### src/rtl/hci_core_per_adapter_pkg.sv
// Shared types and constants for the HCI core peripheral adapter: default bus widths,
// the adapter FSM state type and the word used to fill error responses.
package hci_core_per_adapter_pkg;

  localparam int unsigned DEFAULT_AW = 32;
  localparam int unsigned DEFAULT_DW = 32;
  localparam int unsigned DEFAULT_UW = 4;

  typedef enum logic [1:0] {
    IDLE,
    REQ,
    WAIT_RSP,
    ERR_RSP
  } hci_per_adapter_state_t;

  localparam logic [31:0] HCI_PER_ERR_WORD = 32'hbadacce5;

endpackage

### src/rtl/hci_core_intf.sv
// Minimal HCI core request/response bundle as seen by the peripheral adapter.
interface hci_core_intf #(
  parameter int unsigned AW = hci_core_per_adapter_pkg::DEFAULT_AW,
  parameter int unsigned DW = hci_core_per_adapter_pkg::DEFAULT_DW,
  parameter int unsigned UW = hci_core_per_adapter_pkg::DEFAULT_UW
) ();

  logic            req;
  logic            gnt;
  logic [AW-1:0]   add;
  logic            wen;
  logic [DW-1:0]   data;
  logic [DW/8-1:0] be;
  logic [UW-1:0]   user;
  logic            r_valid;
  logic [DW-1:0]   r_data;
  logic            r_opc;
  logic [UW-1:0]   r_user;

  modport slave (
    input  req, add, wen, data, be, user,
    output gnt, r_valid, r_data, r_opc, r_user
  );

  modport master (
    output req, add, wen, data, be, user,
    input  gnt, r_valid, r_data, r_opc, r_user
  );

endinterface

### src/rtl/hci_core_per_timeout_cnt.sv
// Saturating transaction-age counter for the peripheral adapter timeout.
// Only compiled when HCI_PER_ADAPTER_TIMEOUT_EN is defined.
`ifdef HCI_PER_ADAPTER_TIMEOUT_EN
module hci_core_per_timeout_cnt #(
  parameter int unsigned TIMEOUT_CYCLES = 256
) (
  input  logic clk,
  input  logic rst,
  input  logic clear,
  input  logic enable,
  output logic expired
);

  localparam int unsigned CW = $clog2(TIMEOUT_CYCLES);
  localparam logic [CW-1:0] LIMIT = CW'(TIMEOUT_CYCLES - 1);

  logic [CW-1:0] count;

  // Holds at the limit so a grant exactly at the limit still times out if no response follows.
  always_ff @(posedge clk or posedge rst) begin
    if (rst) begin
      count <= '0;
    end else if (clear) begin
      count <= '0;
    end else if (enable && !expired) begin
      count <= count + CW'(1);
    end
  end

  assign expired = (count == LIMIT);

endmodule
`endif

### src/rtl/hci_core_per_adapter.sv
// Bridges the HCI core filter's peripheral port onto a flat single-outstanding peripheral bus.
// Define HCI_PER_ADAPTER_TIMEOUT_EN to answer stalled transactions with an error beat.
module hci_core_per_adapter
  import hci_core_per_adapter_pkg::*;
#(
  parameter int unsigned AW             = DEFAULT_AW,
  parameter int unsigned DW             = DEFAULT_DW,
  parameter int unsigned UW             = DEFAULT_UW,
  parameter int unsigned TIMEOUT_CYCLES = 256
) (
  input  logic            clk_i,
  input  logic            rst_i,
  input  logic            clear_i,
  hci_core_intf.slave     slave,
  output logic            per_req_o,
  output logic [AW-1:0]   per_add_o,
  output logic            per_wen_o,
  output logic [DW-1:0]   per_data_o,
  output logic [DW/8-1:0] per_be_o,
  input  logic            per_gnt_i,
  input  logic            per_r_valid_i,
  input  logic [DW-1:0]   per_r_data_i,
  input  logic            per_r_opc_i,
  output logic            busy_o,
  output logic            timeout_o
);

  if (TIMEOUT_CYCLES < 2) begin : g_bad_timeout
    $error("TIMEOUT_CYCLES must be at least 2");
  end
  if (DW % 32 != 0) begin : g_bad_dw
    $error("DW must be a multiple of 32");
  end

  hci_per_adapter_state_t state, next_state;

  logic [AW-1:0]   cap_add;
  logic            cap_wen;
  logic [DW-1:0]   cap_data;
  logic [DW/8-1:0] cap_be;
  logic [UW-1:0]   cap_user;
  logic            accept;
  logic            expired;
  logic            timeout;

  // A new request is taken when idle, or in the response cycle so back-to-back beats need no idle gap.
  assign accept = slave.req && !clear_i &&
                  ((state == IDLE) || ((state == WAIT_RSP) && per_r_valid_i));

`ifdef HCI_PER_ADAPTER_TIMEOUT_EN
  logic active;
  assign active = (state == REQ) || (state == WAIT_RSP);

  hci_core_per_timeout_cnt #(
    .TIMEOUT_CYCLES (TIMEOUT_CYCLES)
  ) u_timeout_cnt (
    .clk     (clk_i),
    .rst     (rst_i),
    .clear   (accept || clear_i),
    .enable  (active),
    .expired (expired)
  );

  always_ff @(posedge clk_i or posedge rst_i) begin
    if (rst_i) begin
      timeout <= 1'b0;
    end else if (clear_i) begin
      timeout <= 1'b0;
    end else if (next_state == ERR_RSP) begin
      timeout <= 1'b1;
    end
  end
`else
  assign expired = 1'b0;
  assign timeout = 1'b0;
`endif

  always_ff @(posedge clk_i or posedge rst_i) begin
    if (rst_i) begin
      state <= IDLE;
    end else begin
      state <= next_state;
    end
  end

  always_ff @(posedge clk_i or posedge rst_i) begin
    if (rst_i) begin
      cap_add  <= '0;
      cap_wen  <= 1'b0;
      cap_data <= '0;
      cap_be   <= '0;
      cap_user <= '0;
    end else if (accept) begin
      cap_add  <= slave.add;
      cap_wen  <= slave.wen;
      cap_data <= slave.data;
      cap_be   <= slave.be;
      cap_user <= slave.user;
    end
  end

  // Grant and response take priority over an expiring counter in the same cycle.
  always_comb begin
    next_state = state;
    case (state)
      IDLE: begin
        if (accept) next_state = REQ;
      end
      REQ: begin
        if (per_gnt_i)    next_state = WAIT_RSP;
        else if (expired) next_state = ERR_RSP;
      end
      WAIT_RSP: begin
        if (per_r_valid_i) next_state = accept ? REQ : IDLE;
        else if (expired)  next_state = ERR_RSP;
      end
      ERR_RSP: begin
        next_state = IDLE;
      end
      default: begin
        next_state = IDLE;
      end
    endcase
    if (clear_i) next_state = IDLE;
  end

  always_comb begin
    per_req_o     = (state == REQ) && !clear_i;
    slave.gnt     = accept;
    slave.r_valid = 1'b0;
    slave.r_data  = '0;
    slave.r_opc   = 1'b0;
    slave.r_user  = '0;
    case (state)
      WAIT_RSP: begin
        if (per_r_valid_i && !clear_i) begin
          slave.r_valid = 1'b1;
          slave.r_data  = per_r_data_i;
          slave.r_opc   = per_r_opc_i;
          slave.r_user  = cap_user;
        end
      end
      ERR_RSP: begin
        if (!clear_i) begin
          slave.r_valid = 1'b1;
          slave.r_data  = {(DW/32){HCI_PER_ERR_WORD}};
          slave.r_opc   = 1'b1;
          slave.r_user  = cap_user;
        end
      end
      default: begin
      end
    endcase
  end

  assign per_add_o  = cap_add;
  assign per_wen_o  = cap_wen;
  assign per_data_o = cap_data;
  assign per_be_o   = cap_be;
  assign busy_o     = (state != IDLE);
  assign timeout_o  = timeout;

endmodule

### src/flat_wrapper.sv
// flat-port wrapper written by rule: the top's interface ports become plain ports
module hci_core_per_adapter_flat import hci_core_per_adapter_pkg::*;
#(
  parameter int unsigned AW             = DEFAULT_AW,
  parameter int unsigned DW             = DEFAULT_DW,
  parameter int unsigned UW             = DEFAULT_UW,
  parameter int unsigned TIMEOUT_CYCLES = 256
)
  (clk_i, rst_i, clear_i, per_req_o, per_add_o, per_wen_o, per_data_o, per_be_o, per_gnt_i, per_r_valid_i, per_r_data_i, per_r_opc_i, busy_o, timeout_o, slave_req, slave_add, slave_wen, slave_data, slave_be, slave_user, slave_gnt, slave_r_valid, slave_r_data, slave_r_opc, slave_r_user);
  hci_core_intf #(.AW(AW), .DW(DW), .UW(UW)) slave_i ();
  input  logic clk_i;
  input  logic rst_i;
  input  logic clear_i;
  output logic per_req_o;
  output logic [AW-1:0] per_add_o;
  output logic per_wen_o;
  output logic [DW-1:0] per_data_o;
  output logic [DW/8-1:0] per_be_o;
  input  logic per_gnt_i;
  input  logic per_r_valid_i;
  input  logic [DW-1:0] per_r_data_i;
  input  logic per_r_opc_i;
  output logic busy_o;
  output logic timeout_o;
  input wire logic [$bits(slave_i.req)-1:0] slave_req;
  input wire logic [$bits(slave_i.add)-1:0] slave_add;
  input wire logic [$bits(slave_i.wen)-1:0] slave_wen;
  input wire logic [$bits(slave_i.data)-1:0] slave_data;
  input wire logic [$bits(slave_i.be)-1:0] slave_be;
  input wire logic [$bits(slave_i.user)-1:0] slave_user;
  output wire logic [$bits(slave_i.gnt)-1:0] slave_gnt;
  output wire logic [$bits(slave_i.r_valid)-1:0] slave_r_valid;
  output wire logic [$bits(slave_i.r_data)-1:0] slave_r_data;
  output wire logic [$bits(slave_i.r_opc)-1:0] slave_r_opc;
  output wire logic [$bits(slave_i.r_user)-1:0] slave_r_user;
  assign slave_i.req = slave_req;
  assign slave_i.add = slave_add;
  assign slave_i.wen = slave_wen;
  assign slave_i.data = slave_data;
  assign slave_i.be = slave_be;
  assign slave_i.user = slave_user;
  assign slave_gnt = slave_i.gnt;
  assign slave_r_valid = slave_i.r_valid;
  assign slave_r_data = slave_i.r_data;
  assign slave_r_opc = slave_i.r_opc;
  assign slave_r_user = slave_i.r_user;
  hci_core_per_adapter #(.AW(AW), .DW(DW), .UW(UW), .TIMEOUT_CYCLES(TIMEOUT_CYCLES)) u_core (.clk_i(clk_i), .rst_i(rst_i), .clear_i(clear_i), .slave(slave_i), .per_req_o(per_req_o), .per_add_o(per_add_o), .per_wen_o(per_wen_o), .per_data_o(per_data_o), .per_be_o(per_be_o), .per_gnt_i(per_gnt_i), .per_r_valid_i(per_r_valid_i), .per_r_data_i(per_r_data_i), .per_r_opc_i(per_r_opc_i), .busy_o(busy_o), .timeout_o(timeout_o));
endmodule
### config.mk
export PLATFORM = asap7
export DESIGN_NAME = hci_core_per_adapter_flat
export DESIGN_NICKNAME = d
export VERILOG_FILES = /design/src/rtl/hci_core_per_adapter_pkg.sv /design/src/rtl/hci_core_intf.sv /design/src/rtl/hci_core_per_timeout_cnt.sv /design/src/rtl/hci_core_per_adapter.sv /design/src/flat_wrapper.sv
export SDC_FILE = /design/constraint.sdc
export NUM_CORES = 1
export LEC_CHECK = 0
export ABC_AREA = 1
export BUFFER_PORTS_ARGS = -buffer_cell BUFx2_ASAP7_75t_R
export CELL_PAD_IN_SITES_DETAIL_PLACEMENT = 1
export CELL_PAD_IN_SITES_GLOBAL_PLACEMENT = 2
export CORE_MARGIN = 2.5
export CORE_UTILIZATION = 27
export CORNER = BC
export CTS_BUF_LIST = BUFx16f_ASAP7_75t_R
export DETAILED_ROUTE_END_ITERATION = 10
export PLACE_DENSITY_LB_ADDON = 0.1
export SLEW_MARGIN = 20
export SYNTH_ARGS = -nofsm -noshare
export SYNTH_HDL_FRONTEND = slang
export SYNTH_SLANG_ARGS = --single-unit
### constraint.sdc
# times in ps, capacitances in fF
create_clock -name clk_i -period 190 [get_ports clk_i]
set_input_delay 47.5 -clock clk_i [delete_from_list [all_inputs] [get_ports clk_i]]
set_output_delay 47.5 -clock clk_i [all_outputs]
set_load 2 [all_outputs]
Word-level counts from Yosys, hierarchy flattened
Cells that the tools add are included.

Equality and inequality tests: 6. Multiplexer cells: 17. Reduce and logical (&&, ||, !) cells: 10.

Operators with widths (number): $mux W32 (2); $pmux W32 S2 (1); $mux W2 (4); $mux W4 (2); $pmux W2 S4 (1); $pmux W4 S2 (1); $ne A3 B3 Y1 const B (2); $logic_and A1 B1 Y1 (5); $eq A2 B2 Y1 const B (2); $mux W1 (4); $pmux W1 S2 (2); $ne A3 B2 Y1 const B (1); $reduce_and A3 Y1 (1); $eq A2 B1 Y1 const B (1); $logic_not A2 Y1 (1); $reduce_bool A2 Y1 (1); $logic_not A1 Y1 (1); $logic_or A1 B1 Y1 (1).

Register bits after elaboration: 75. Bits of input ports: 112. Word-level logic and storage cells: 39.

Logic depth before layout (Yosys ltp)
Gate-level depths: netlist (run 1).

Depth after elaboration: 8. Depth in mapped cells: 7. Depth with buffers taken out: 5.

Least setup slack after synthesis (run 1)
No wires, ideal clock.

Kind: reg-to-output. Start point: register u_core.state[1]. End point: output slave_gnt. Data arrival time: 148.9 ps. Data required time: 142.5 ps. Path slack: -6.4 ps. Cell stages (with the launch flop): 7. Buffers on the path: 2. Cell sequence: DFFASRHQNx1 -> NAND2x2 -> NOR2x2 -> NAND2x2 -> BUFx10 -> BUFx12f -> NAND2x1.

Cells in the longest elaborated chain, start to end: 4. Elaborated cells on any way between the ends: 5.

Ends and longest elaborated chain: start, declared (RTL line hci_core_per_adapter.sv:35) `hci_per_adapter_state_t state, next_state;`; start signal, assigned (RTL line hci_core_per_adapter.sv:82) `state <= next_state;`; $eq A2 B2 Y1 (RTL line hci_core_per_adapter.sv:48) `((state == IDLE) || ((state == WAIT_RSP) && per_r_valid_i));`; $logic_and A1 B1 Y1 (RTL line hci_core_per_adapter.sv:48); $logic_or A1 B1 Y1 * (RTL line hci_core_per_adapter.sv:48); $logic_and A1 B1 Y1 * (RTL line hci_core_per_adapter.sv:47) `assign accept = slave.req && !clear_i &&`; end, declared (RTL line flat_wrapper.sv:31) `output wire logic [$bits(slave_i.gnt)-1:0] slave_gnt;`.

Mark *: on every way between the ends. The rest lies on a longest branch, timed or not.

Final worst setup path (run 1)
Start point: register u_core.state[0]. End point: output slave_r_data[7].

Cells in the longest elaborated chain, start to end: 2. Elaborated cells on any way between the ends: 3.

Ends and longest elaborated chain: $eq A2 B2 Y1 (RTL line hci_core_per_adapter.sv:134) `case (state)`; $pmux W32 S2 * (RTL line hci_core_per_adapter.sv:134); end, declared (RTL line flat_wrapper.sv:33) `output wire logic [$bits(slave_i.r_data)-1:0] slave_r_data;`.

Marked as above.

==> results of run 1 <==
## routing by layer
metal  vias up  GRT usage  wire (µm)
M1        2086          -          -
M2        2891      0.111        710
M3         333      0.116        981
M4         183     0.0416        286
M5           4     0.0484        291
M6           4          0          0
M7           -          0          0
## worst max-delay path: stages, from the launching register on
cell	delay, ps
DFFASRHQNx1	44
BUFx3	18
NOR2x2	9
AND2x4	20
BUFx6f	15
AO21x1	17
BUFx3	15
## repair_timing
action | in CTS | in global routing
endpoints found under the setup margin | 41 | 107
gates cloned | 4 | 3
gates resized for setup | 67 | 18
pin swaps | 25 | 24
setup buffers | 6 | 11
## kinds of logic (layout without fill, tap and decap cells)
logic type / count (synthesis) / count (layout) / share of synthesized area
buf+inv: 121 / 389 / 0.133
compound gates: 169 / 169 / 0.291
flops: 75 / 75 / 0.430
other cells: 2 / 76 / 0.00132
simple gates: 106 / 107 / 0.146
## flip-flops by register name, indices dropped and copies added, names as in the netlist
name               cells
u_core.per_add_o      32
u_core.per_data_o     32
u_core.cap_user        4
u_core.per_be_o        4
u_core.state           2
u_core.per_wen_o       1
## through the flow
stage / cells / area [µm²] / total power, mW
after floorplan: 547 / 69.4 / 1.29
after global placement: 893 / 89.8 / 1.56
after detailed placement: 893 / 89.8 / 1.57
after CTS: 917 / 95.8 / 2.31
after global routing: 930 / 98.1 / 2.39
final: 930 / 98.1 / 2.30
## path summary, 6_finish.rpt
path                                               to  depth (start not counted)            startpoint  slack (ps)
worst max-delay path                  slave_r_data[7]                          6       u_core.state[0]         -34
worst min-delay path            u_core.per_data_o[29]                          3        slave_data[29]          19
worst max register to register   u_core.per_data_o[8]                         11       u_core.state[0]         -20
worst min register to register   u_core.per_add_o[23]                          3  u_core.per_add_o[23]          48
max in group asynchronous         u_core.per_add_o[6]                          3                 rst_i         117
min in group asynchronous       u_core.per_data_o[12]                          3                 rst_i          34
## layout make-up
type                            instances  area, µm²  area share
Multi-Input combinational cell        276       29.4       0.299
Sequential cell                        75       28.4       0.290
Timing Repair Buffer                  294       26.8       0.274
Inverter                               80       3.53      0.0360
Tap cell                              114       3.32      0.0339
Tie cell                               76       3.32      0.0339
Clock buffer                            9       2.89      0.0294
Clock inverter                          6      0.408     0.00416
## Yosys cell counts
library cell,instances
AOI21x1,146
NOR2x1,81
INVx1,79
DFFASRHQNx1,75
AO21x1,21
BUFx2,17
AND3x1,13
BUFx6f,13
BUFx12f,6
BUFx3,4
AND2x2,3
NAND2x1,3
NOR2x2,3
AOI211x1,2
NAND2x2,2
BUFx10,1
INVx2,1
NAND3x1,1
TIEHIx1,1
TIELOx1,1
## power by group through the flow
stage	logic, mW	registers (mW)	clock network, mW
after CTS	0.824	0.761	0.724
after detailed placement	0.797	0.770	0
after floorplan	0.521	0.769	0
final	0.831	0.759	0.712
after global placement	0.790	0.769	0
after global routing	0.885	0.765	0.743
==> summary.txt, run 1 <==
CTS
  • Cts hold-fix bufs: 0
  • H-tree depth: 3
  • CTS tree: built
  • Clk Latency, worst-skew pair: about 37 ps
  • Clk slew on worst S/H paths: 10 ps
  • Max Buffers Root-to-Sink: 2
  • Root Buffer: BUFx16f
  • Clock sink total: 75
  • Num CTS Buffers: 9

Power
  • Sequential power share: 0.330
  • Maximum vdd drop: 7.17 mV
  • Clock Power Share: 0.309
  • Switching part of the total power: 0.340
  • PD cells: around 23,000 nW/µm²
  • P_leak: 56.3 nW
  • Comb pwr share: 0.361
  • P_int: ~1.5 mW
  • Net Sw Power: about 0.78 mW

Drt
  • DRT Wirelength: around 2300 µm
  • Iteration count of the initial detailed-routing pass: 4
  • Vias per cell: between 5 and 6
  • Residual DRC: 0
  • Starting DRC count in detailed routing: 90
  • Drt wl/cell: 2.44 µm
  • Via count: between 5,000 and 6,000
  • Number of nets still failing antenna checks after routing: 0

Setup path
  • Crit Path Max Fanout: 5
  • Crit. End Element: output pin
  • Worst EP arrival: around 180 ps
  • Crit Path Category: reg -> out
  • Startpoint Class: register
  • Critical Path RT: around 140 ps

STA
  • Clock skew: 2.31 ps
  • Final TNS setup: -2123 ps
  • RSZ-0062 raised after global routing: true
  • Rel. slew slack: 0.605
  • Fin Hold WS: 19.0 ps
  • Final worst path period need: 224 ps
  • Worst Max-Slew Pin Slew: ~130 ps
  • PnR worst setup slack: -34.4 ps
  • Pins over their slew limit: 0
  • Fmax: between 4000 and 5000 MHz
  • Setup violations, final: between 100 and 150
  • Final period utilization: 1.18
  • Final Hold Viols: 0

Synthesis
  • Synth warn: 1
  • Avg Inst Size Synth: 0.140 µm²
  • Post-synth top area cell: DFFASRHQNx1
  • Count of different cell masters after synthesis: 20
  • Post-synthesis cell count: between 400 and 500
  • Netlist Area Pre-Place: about 66 µm²
  • Register area share after synthesis: 0.430
  • Yosys top cell area share: 0.430
  • Synth Register Bits: 75
  • Synth area leaders: DFFASRHQNx1, AOI21x1, NOR2x1, INVx1, BUFx6f

Status
  • Outcome: complete, but fails checks
  • Failing checks: setup timing

Global route
  • First-pass GRT wire length: between 3000 and 4000 µm
  • GRT Total Usage: 0.0636
  • Largest net degree at the start of global routing: 42
  • Grt ovf: 0
  • Vias in the first global route: about 5,500

Place
  • Port buffer count: about 220
  • Pre-CTS WS: -26.3 ps
  • Placer congestion estimate: 0.539
  • Detailed Place HPWL: 1840 µm

Layout
  • Most common cell after layout, fill and taps aside: BUFx2
  • Layout area overhead: 48.3%
  • Ratio of cells with drive above 1 in the final layout: 0.397
  • Final core occ: 0.408
  • Inserted Diodes: 0
  • Nets: a little over 900
  • Most frequent cells in the layout: BUFx2, AOI21x1, NOR2x1, BUFx3, INVx1
  • Fillers: 1,555

Die
  • Initial Util: 0.275
  • Die width: a little over 20 µm
  • Die Area: approximately 430 µm²
  • I/O pin total: roughly 220
  • FP Rows: 57
  • Die height: between 20 and 25 µm
  • Core area: about 240 µm²

Hold path
  • HP Class: in -> reg

Flow run
  • Max Cap Violations: 0
No activity file was read; power rests on OpenSTA's default activity.
==> inputs of run 2 (changes only) <==
--- a/config.mk
+++ b/config.mk
@@ -7,14 +7,12 @@
 export LEC_CHECK = 0
 export ABC_AREA = 1
 export BUFFER_PORTS_ARGS = -buffer_cell BUFx2_ASAP7_75t_R
-export CELL_PAD_IN_SITES_DETAIL_PLACEMENT = 1
-export CELL_PAD_IN_SITES_GLOBAL_PLACEMENT = 2
-export CORE_MARGIN = 2.5
-export CORE_UTILIZATION = 27
+export CORE_MARGIN = 1.5
+export CORE_UTILIZATION = 45
 export CORNER = BC
 export CTS_BUF_LIST = BUFx16f_ASAP7_75t_R
 export DETAILED_ROUTE_END_ITERATION = 10
-export PLACE_DENSITY_LB_ADDON = 0.1
+export PLACE_DENSITY = 0.79
 export SLEW_MARGIN = 20
 export SYNTH_ARGS = -nofsm -noshare
 export SYNTH_HDL_FRONTEND = slang
==> run 2 against run 1 <==
  * The flow still finishes with violations (setup timing)
  * Clock power about the same
  * Flip-flop and latch count unchanged
  * Sequential power about the same
  * Final cell count decreased by 3.9%
  * Power decreased by 0.25%
  * First-iteration DRC count increased by 11%
  * Non-clock buffer count decreased by 10
  * Global-route usage increased by 2.8 points
  * Largest cell class unchanged
  * Largest power group unchanged
==> summary.txt, run 2 (synthesis results as in run 1) <==
Setup path
  • R2R Setup Slk: -17 ps (+3 ps)
  • Critical Path RT: 143 ps (about the same)
  • Crit. End Element: output pin
  • Startpoint Class: register
  • Crit Path Max Fanout: 5 (unchanged)
  • R2r startpoint: u_core.state[0]
  • CP top delay family: buffers and inverters
  • Crit path buf inv count: 3 (unchanged)
  • Crit-path cells: BUFx3 > NOR2x2 > AND2x4 > BUFx6f > AO21x1 > BUFx3
  • CP peak stage delay: 44 ps (about the same)
  • Slowest stage cell, crit path: DFFASRHQNx1
  • Worst EP arrival: 178 ps (about the same)
  • FF-to-FF End: u_core.per_add_o[16]
  • Crit Path Category: reg -> out
  • Worst R2R Path Depth: 11 (unchanged)
  • CP most frequent cell: BUFx3

STA
  • Fmax: 4440 MHz (-0.38%)
  • Rel. slew slack: 0.499 (-0.106)
  • Final worst path period need: 225 ps (+0.857 ps)
  • Pins over their slew limit: 0 (unchanged)
  • Final Hold Viols: 0 (unchanged)
  • Clock skew: 2.30 ps (-0.0114 ps)
  • Final period utilization: 1.19 (+0.00451)
  • Setup violations, final: 114 (+0.88%)
  • Worst Max-Slew Pin Slew: 160 ps (+33.9 ps)
  • RSZ-0062 raised after global routing: true
  • PnR worst setup slack: -35.3 ps (-0.857 ps)

Layout
  • Most common cell after layout, fill and taps aside: BUFx2
  • Nets: 913 (-1.2%)
  • Ratio of cells with drive above 1 in the final layout: 0.388 (-0.00872)
  • Layout area overhead: 47.0%
  • Final core occ: 0.677 (+0.268)
  • Most frequent cells in the layout: BUFx2, AOI21x1, INVx1, NOR2x1
  • Design Area, Final: 97.2 µm² (-0.89%)
  • Inserted Diodes: 0 (unchanged)

Drt
  • Number of nets still failing antenna checks after routing: 0 (unchanged)
  • Iteration count of the initial detailed-routing pass: 4 (unchanged)
  • DRT Wirelength: 1850 µm (-19%)
  • Starting DRC count in detailed routing: 100 (+11%)
  • Vias per cell: 6.18 (+4.6%)
  • Via count: 5,529 (+0.51%)
  • Drt wl/cell: 2.06 µm (-15%)
  • Residual DRC: 0 (unchanged)

Power
  • P_leak: 56.9 nW (+0.97%)
  • PnR Total Power: 2.30 mW (-0.25%)
  • Switching part of the total power: 0.337 (-0.00221)
  • Net Sw Power: 0.775 mW (-0.90%)
  • Clock Power Share: 0.309 (about the same)
  • PD cells: 23,600 nW/µm² (+0.64%)
  • Sequential power share: 0.331 (about the same)
  • Comb pwr share: 0.360 (about the same)
  • Maximum vdd drop: 8.09 mV (+13%)
  • P_int: 1.52 mW (about the same)

CTS
  • Clk slew on worst S/H paths: 9 ps (about the same)
  • Clock sink total: 75 (unchanged)
  • Root Buffer: BUFx16f
  • Clk Latency, worst-skew pair: 36 ps (about the same)
  • Num CTS Buffers: 9 (unchanged)
  • CTS tree: built
  • Cts hold-fix bufs: 0 (unchanged)
  • H-tree depth: 3 (unchanged)
  • Max Buffers Root-to-Sink: 2 (unchanged)

Place
  • DP Area: 87.3 µm² (-2.7%)
  • Pre-CTS WS: -10.2 ps (+16.1 ps)
  • Port buffer count: 221 (unchanged)
  • Detailed Place HPWL: 1360 µm (-26%)
  • Placer congestion estimate: 0.601 (+12%)

Global route
  • Grt ovf: 0 (unchanged)
  • Vias in the first global route: 5,292 (-4.1%)
  • First-pass GRT wire length: 2700 µm (-20%)
  • GRT Total Usage: 0.0918 (+0.0282)
  • Largest net degree at the start of global routing: 48 (+14%)

Hold path
  • HP Class: in -> reg
  • Hold Crit Start: slave_add[20]
  • Hold path cells: 3 (unchanged)
  • Hold path endpoint: u_core.per_add_o[20]

Status
  • Outcome: complete, but fails checks
  • Failing checks: setup timing

Die
  • Die height: 15.1 µm (-27%)
  • Core area: 144 µm² (-40%)
  • Die width: 15.1 µm (-27%)
  • Die Area: 229 µm² (-46%)
  • FP Rows: 44 (-23%)
  • Initial Util: 0.460 (+0.185)
  • I/O pin total: 223 (unchanged)

Flow run
  • Max Cap Violations: 0 (unchanged)
## run 2: cell types whose count changed in the layout (fill, tap and decap cells not counted), sizes merged
cell and change:
BUF -10, AND2 -1, INV +1
## run 2: metal layers
metal	wire length, µm	track usage	part of all wire
M3	900	0.184	0.49
M6	0	0	0
M7	0	0	0
M5	151	0.0504	0.082
M2	587	0.181	0.32
M4	205	0.0336	0.11
## run 2: final cells by class
class	count	area (µm²)
clock buffers	9	2.89
clock inverters	7	0.452
fillers	717	46.5
inverters	80	3.53
multi-input cells	275	29.3
flip-flops and latches	75	28.4
well taps	88	2.57
tie cells	76	3.32
repair buffers	284	26.8
## run 2: worst max-delay path by stage
| stage | startpoint | to | slack [ps] | cells after the start |
|---|---|---|---|---|
| global placement | per_r_valid_i | slave_r_data[5] | -8 | 7 |
| detailed placement | per_r_valid_i | slave_r_data[17] | -10 | 7 |
| finish | u_core.state[0] | slave_r_data[2] | -35 | 6 |
| floorplan | u_core.state[0] | slave_gnt | -4 | 6 |
| global route | u_core.state[0] | slave_r_data[2] | -42 | 6 |
| CTS | u_core.state[0] | slave_r_data[17] | -35 | 6 |
## run 2: stage by stage
step	hold slack, ps	TNS, ps	instances
floorplan	47.0	-71.4	547
global placement	47.7	-412	850
detailed placement	48.1	-591	850
CTS	18.5	-1190	876
global route	18.4	-2228	894
finish	20.1	-1580	894
## run 2: worst register-to-register path, stage by stage (launching register included)
cell and delay, ps:
DFFASRHQNx1 44, BUFx3 20, BUFx3 15, NAND2x2 11, NOR2x2 12, NAND2x2 11
BUFx6f 16, BUFx12f 16, BUFx6f 15, BUFx12f 13, AOI21x1 12, NOR2x1 8
## run 2: what timing repair did
item | 4_1_cts | 5_1_grt
hold endpoints to repair | 0 | 0
setup buffers | 5 | 11
gates resized for setup | 70 | 34
gates cloned | 6 | 10
pin swaps | 41 | 13
setup endpoints to repair | 43 | 112
## run 2: power by group through the flow
stage          Sequential (mW)  Combinational, mW  Clock (mW)
6_report                 0.760              0.827       0.709
5_1_grt                  0.764              0.867       0.736
4_1_cts                  0.760              0.788       0.715
3_5_place_dp             0.769              0.767           0
3_3_place_gp             0.768              0.756           0
2_1_floorplan            0.769              0.521           0
==> inputs of run 3 (changes only) <==
--- a/config.mk
+++ b/config.mk
@@ -7,7 +7,7 @@
 export LEC_CHECK = 0
 export ABC_AREA = 1
 export BUFFER_PORTS_ARGS = -buffer_cell BUFx2_ASAP7_75t_R
-export CORE_MARGIN = 1.5
+export CORE_MARGIN = 0.75
 export CORE_UTILIZATION = 45
 export CORNER = BC
 export CTS_BUF_LIST = BUFx16f_ASAP7_75t_R
==> run 3 against run 2 <==
  * Via count up 0.51%
  * The run still ends with setup timing unresolved
  * Worst hold slack improved by 0.15 ps
  * Non-clock buffer count fell by 1
  * Utilization fell by 1.1 points
  * Maximum frequency is 0.82% lower
  * Power fell by 1.2%
  * Critical endpoint is now slave_r_opc
  * Register-to-register slack improved by 15 ps
  * Sequential power barely moved
  * Worst setup slack worse by 1.9 ps
  * First-iteration DRC count is 22% higher
  * Wire length is 12% lower
  * Critical path type unchanged
==> summary.txt, run 3 (synthesis results as in run 1) <==
Die
  • Die width: 13.6 µm (-9.9%)
  • FP Rows: 44 (unchanged)
  • Die Area: 186 µm² (-19%)
  • Core area: 144 µm² (unchanged)
  • Initial Util: 0.460 (unchanged)
  • Die height: 13.6 µm (-9.9%)
  • I/O pin total: 223 (unchanged)

Setup path
  • R2r startpoint: u_core.state[0]
  • CP peak stage delay: 50 ps (+6 ps)
  • Critical Path RT: 143 ps (about the same)
  • Crit path buf inv count: 3 (unchanged)
  • Crit Path Max Fanout: 5 (unchanged)
  • FF-to-FF End: u_core.per_data_o[22]
  • Worst R2R Path Depth: 8 (-3)
  • CP top delay family: flip-flops
  • R2R Setup Slk: -2 ps (+15 ps)
  • Worst EP arrival: 180 ps (+2 ps)
  • Slowest stage cell, crit path: DFFASRHQNx1
  • Worst Setup EP: slave_r_opc
  • CP startpoint: u_core.state[0]
  • Crit-path cells: INVx2 > NOR2x2 > AND2x4 > BUFx6f > AO21x1 > BUFx3
  • Crit Path Category: reg -> out
  • Stages on worst setup path: 6 (unchanged)
  • Startpoint Class: register
  • Crit. End Element: output pin

Global route
  • Routing usage on M4: 0.0360 (+0.00239)
  • Largest net degree at the start of global routing: 41 (-15%)
  • M2 usage: 0.222 (+0.0413)
  • M3 usage in global routing: 0.215 (+0.0306)
  • GRT Total Usage: 0.107 (+0.0149)
  • Vias in the first global route: 5,504 (+4.0%)
  • Most used routing layer in global routing: M2
  • First-pass GRT wire length: 2510 µm (-7.3%)
  • Grt ovf: 0 (unchanged)

Power
  • P_leak: 54.1 nW (-4.9%)
  • Maximum vdd drop: 7.17 mV (-11%)
  • PD cells: 23,700 nW/µm² (+0.37%)
  • PnR Total Power: 2.27 mW (-1.2%)

Drt
  • Residual DRC: 0 (unchanged)
  • Vias per cell: 6.22 (+0.62%)
  • Iteration count of the initial detailed-routing pass: 4 (unchanged)
  • Via count: 5,557 (+0.51%)
  • Number of nets still failing antenna checks after routing: 0 (unchanged)
  • Drt wl/cell: 1.82 µm (-12%)
  • DRT Wirelength: 1630 µm (-12%)
  • Starting DRC count in detailed routing: 122 (+22%)

Place
  • DP Area: 89.0 µm² (+1.8%)
  • Pre-CTS WS: -10.5 ps (-0.371 ps)
  • Detailed Place HPWL: 1240 µm (-9.1%)
  • Cell count after placement: 861 (+1.3%)
  • Placer congestion estimate: 0.618 (+2.8%)
  • Port buffer count: 221 (unchanged)

Layout
  • Layout area overhead: 44.6%
  • Register area: 28.4 µm² (unchanged)
  • Final core occ: 0.666 (-0.0109)
  • Ratio of cells with drive above 1 in the final layout: 0.388 (-0.000760)
  • Final Instance Count excl. Fillers: 893 (-0.11%)
  • Inserted Diodes: 0 (unchanged)
  • Most common cell after layout, fill and taps aside: BUFx2
  • Fillers: 732 (+2.1%)
  • Most frequent cells in the layout: BUFx2, AOI21x1, NOR2x1, INVx1
  • Nets: 912 (-0.11%)
  • Design Area, Final: 95.7 µm² (-1.6%)
  • Multi-input gate area: 29.2 µm² (-0.20%)

Flow run
  • Max Cap Violations: 0 (unchanged)

Hold path
  • HP Class: in -> reg
  • Hold path cells: 3 (unchanged)

STA
  • PnR worst setup slack: -37.1 ps (-1.87 ps)
  • Clock skew: 2.59 ps (+0.285 ps)
  • RSZ-0062 raised after global routing: true
  • Setup violations, final: 49 (-57%)
  • Worst Max-Slew Pin Slew: 112 ps (-48.4 ps)
  • Pins over their slew limit: 0 (unchanged)
  • Fmax: 4400 MHz (-0.82%)
  • Rel. slew slack: 0.650 (+0.151)
  • Final TNS setup: -1287 ps (+293 ps)
  • Fin Hold WS: 20.3 ps (+0.149 ps)
  • Final period utilization: 1.20 (+0.00983)
  • Final Hold Viols: 0 (unchanged)
  • Final worst path period need: 227 ps (+1.87 ps)

CTS
  • Cts hold-fix bufs: 0 (unchanged)
  • Root Buffer: BUFx16f
  • CTS tree: built
  • Max Buffers Root-to-Sink: 2 (unchanged)
  • Clock sink total: 75 (unchanged)
  • Clk Latency, worst-skew pair: 37 ps (about the same)
  • Num CTS Buffers: 9 (unchanged)
  • Clk slew on worst S/H paths: 9 ps (about the same)
  • H-tree depth: 3 (unchanged)

Status
  • Outcome: complete, but fails checks
  • Failing checks: setup timing
-- run 3: cell types whose count changed in the layout (fill, tap and decap cells not counted), moves of 10 or more --
cell	previous run	this run
BUFx3	63	47
BUFx2	180	194
BUFx12f	12	2
BUFx6f	23	35
-- run 3: worst reg2reg max path, stage delays in order (launching register included) --
cell and delay (ps):
DFFASRHQNx1 50, INVx2 14, NOR2x2 10, BUFx4f 23, NAND3x2 18, BUFx6f 19, BUFx6f 21, AOI21x1 13
NOR2x1 8
-- run 3: worst min-delay path by stage --
stage,slack [ps],end,from
after detailed placement,48,u_core.per_add_o[11],u_core.per_add_o[11]
after global routing,19,u_core.per_add_o[31],slave_add[31]
after floorplan,47,u_core.cap_user[0],slave_user[0]
after global placement,48,u_core.per_add_o[13],u_core.per_add_o[13]
after CTS,18,u_core.per_add_o[21],slave_add[21]
final,20,u_core.per_add_o[21],slave_add[21]
-- run 3: final cells by class --
type                    instances  share of cell area
clock buffers                   9              0.0302
clock inverters                 7             0.00442
inverters                      80              0.0370
multi-input cells             275               0.305
flip-flops and latches         75               0.297
well taps                      88              0.0268
tie cells                      76              0.0347
repair buffers                283               0.264
-- run 3: timing repair --
item                                   4_1_cts  5_1_grt
cloned                                       2        5
pin swaps                                   21       13
endpoints found under the hold margin        0        0
setup endpoints to repair                   72      100
setup buffers                                2        7
resized for setup                           37       16
-- run 3: metal layers --
metal  vias up  routed length (µm)
M4         144                 192
M2        2902                 523
M5           0                 114
M3         450                 795
M1        2061                   -
M6           0                   0
M7           -                   0
-- run 3: report_power, final --
part	leakage [nW]	switching (mW)	internal [mW]	total [mW]
sequential	9.18	0.0425	0.718	0.761
clock	3.18	0.261	0.442	0.703
combinational	41.7	0.458	0.345	0.803
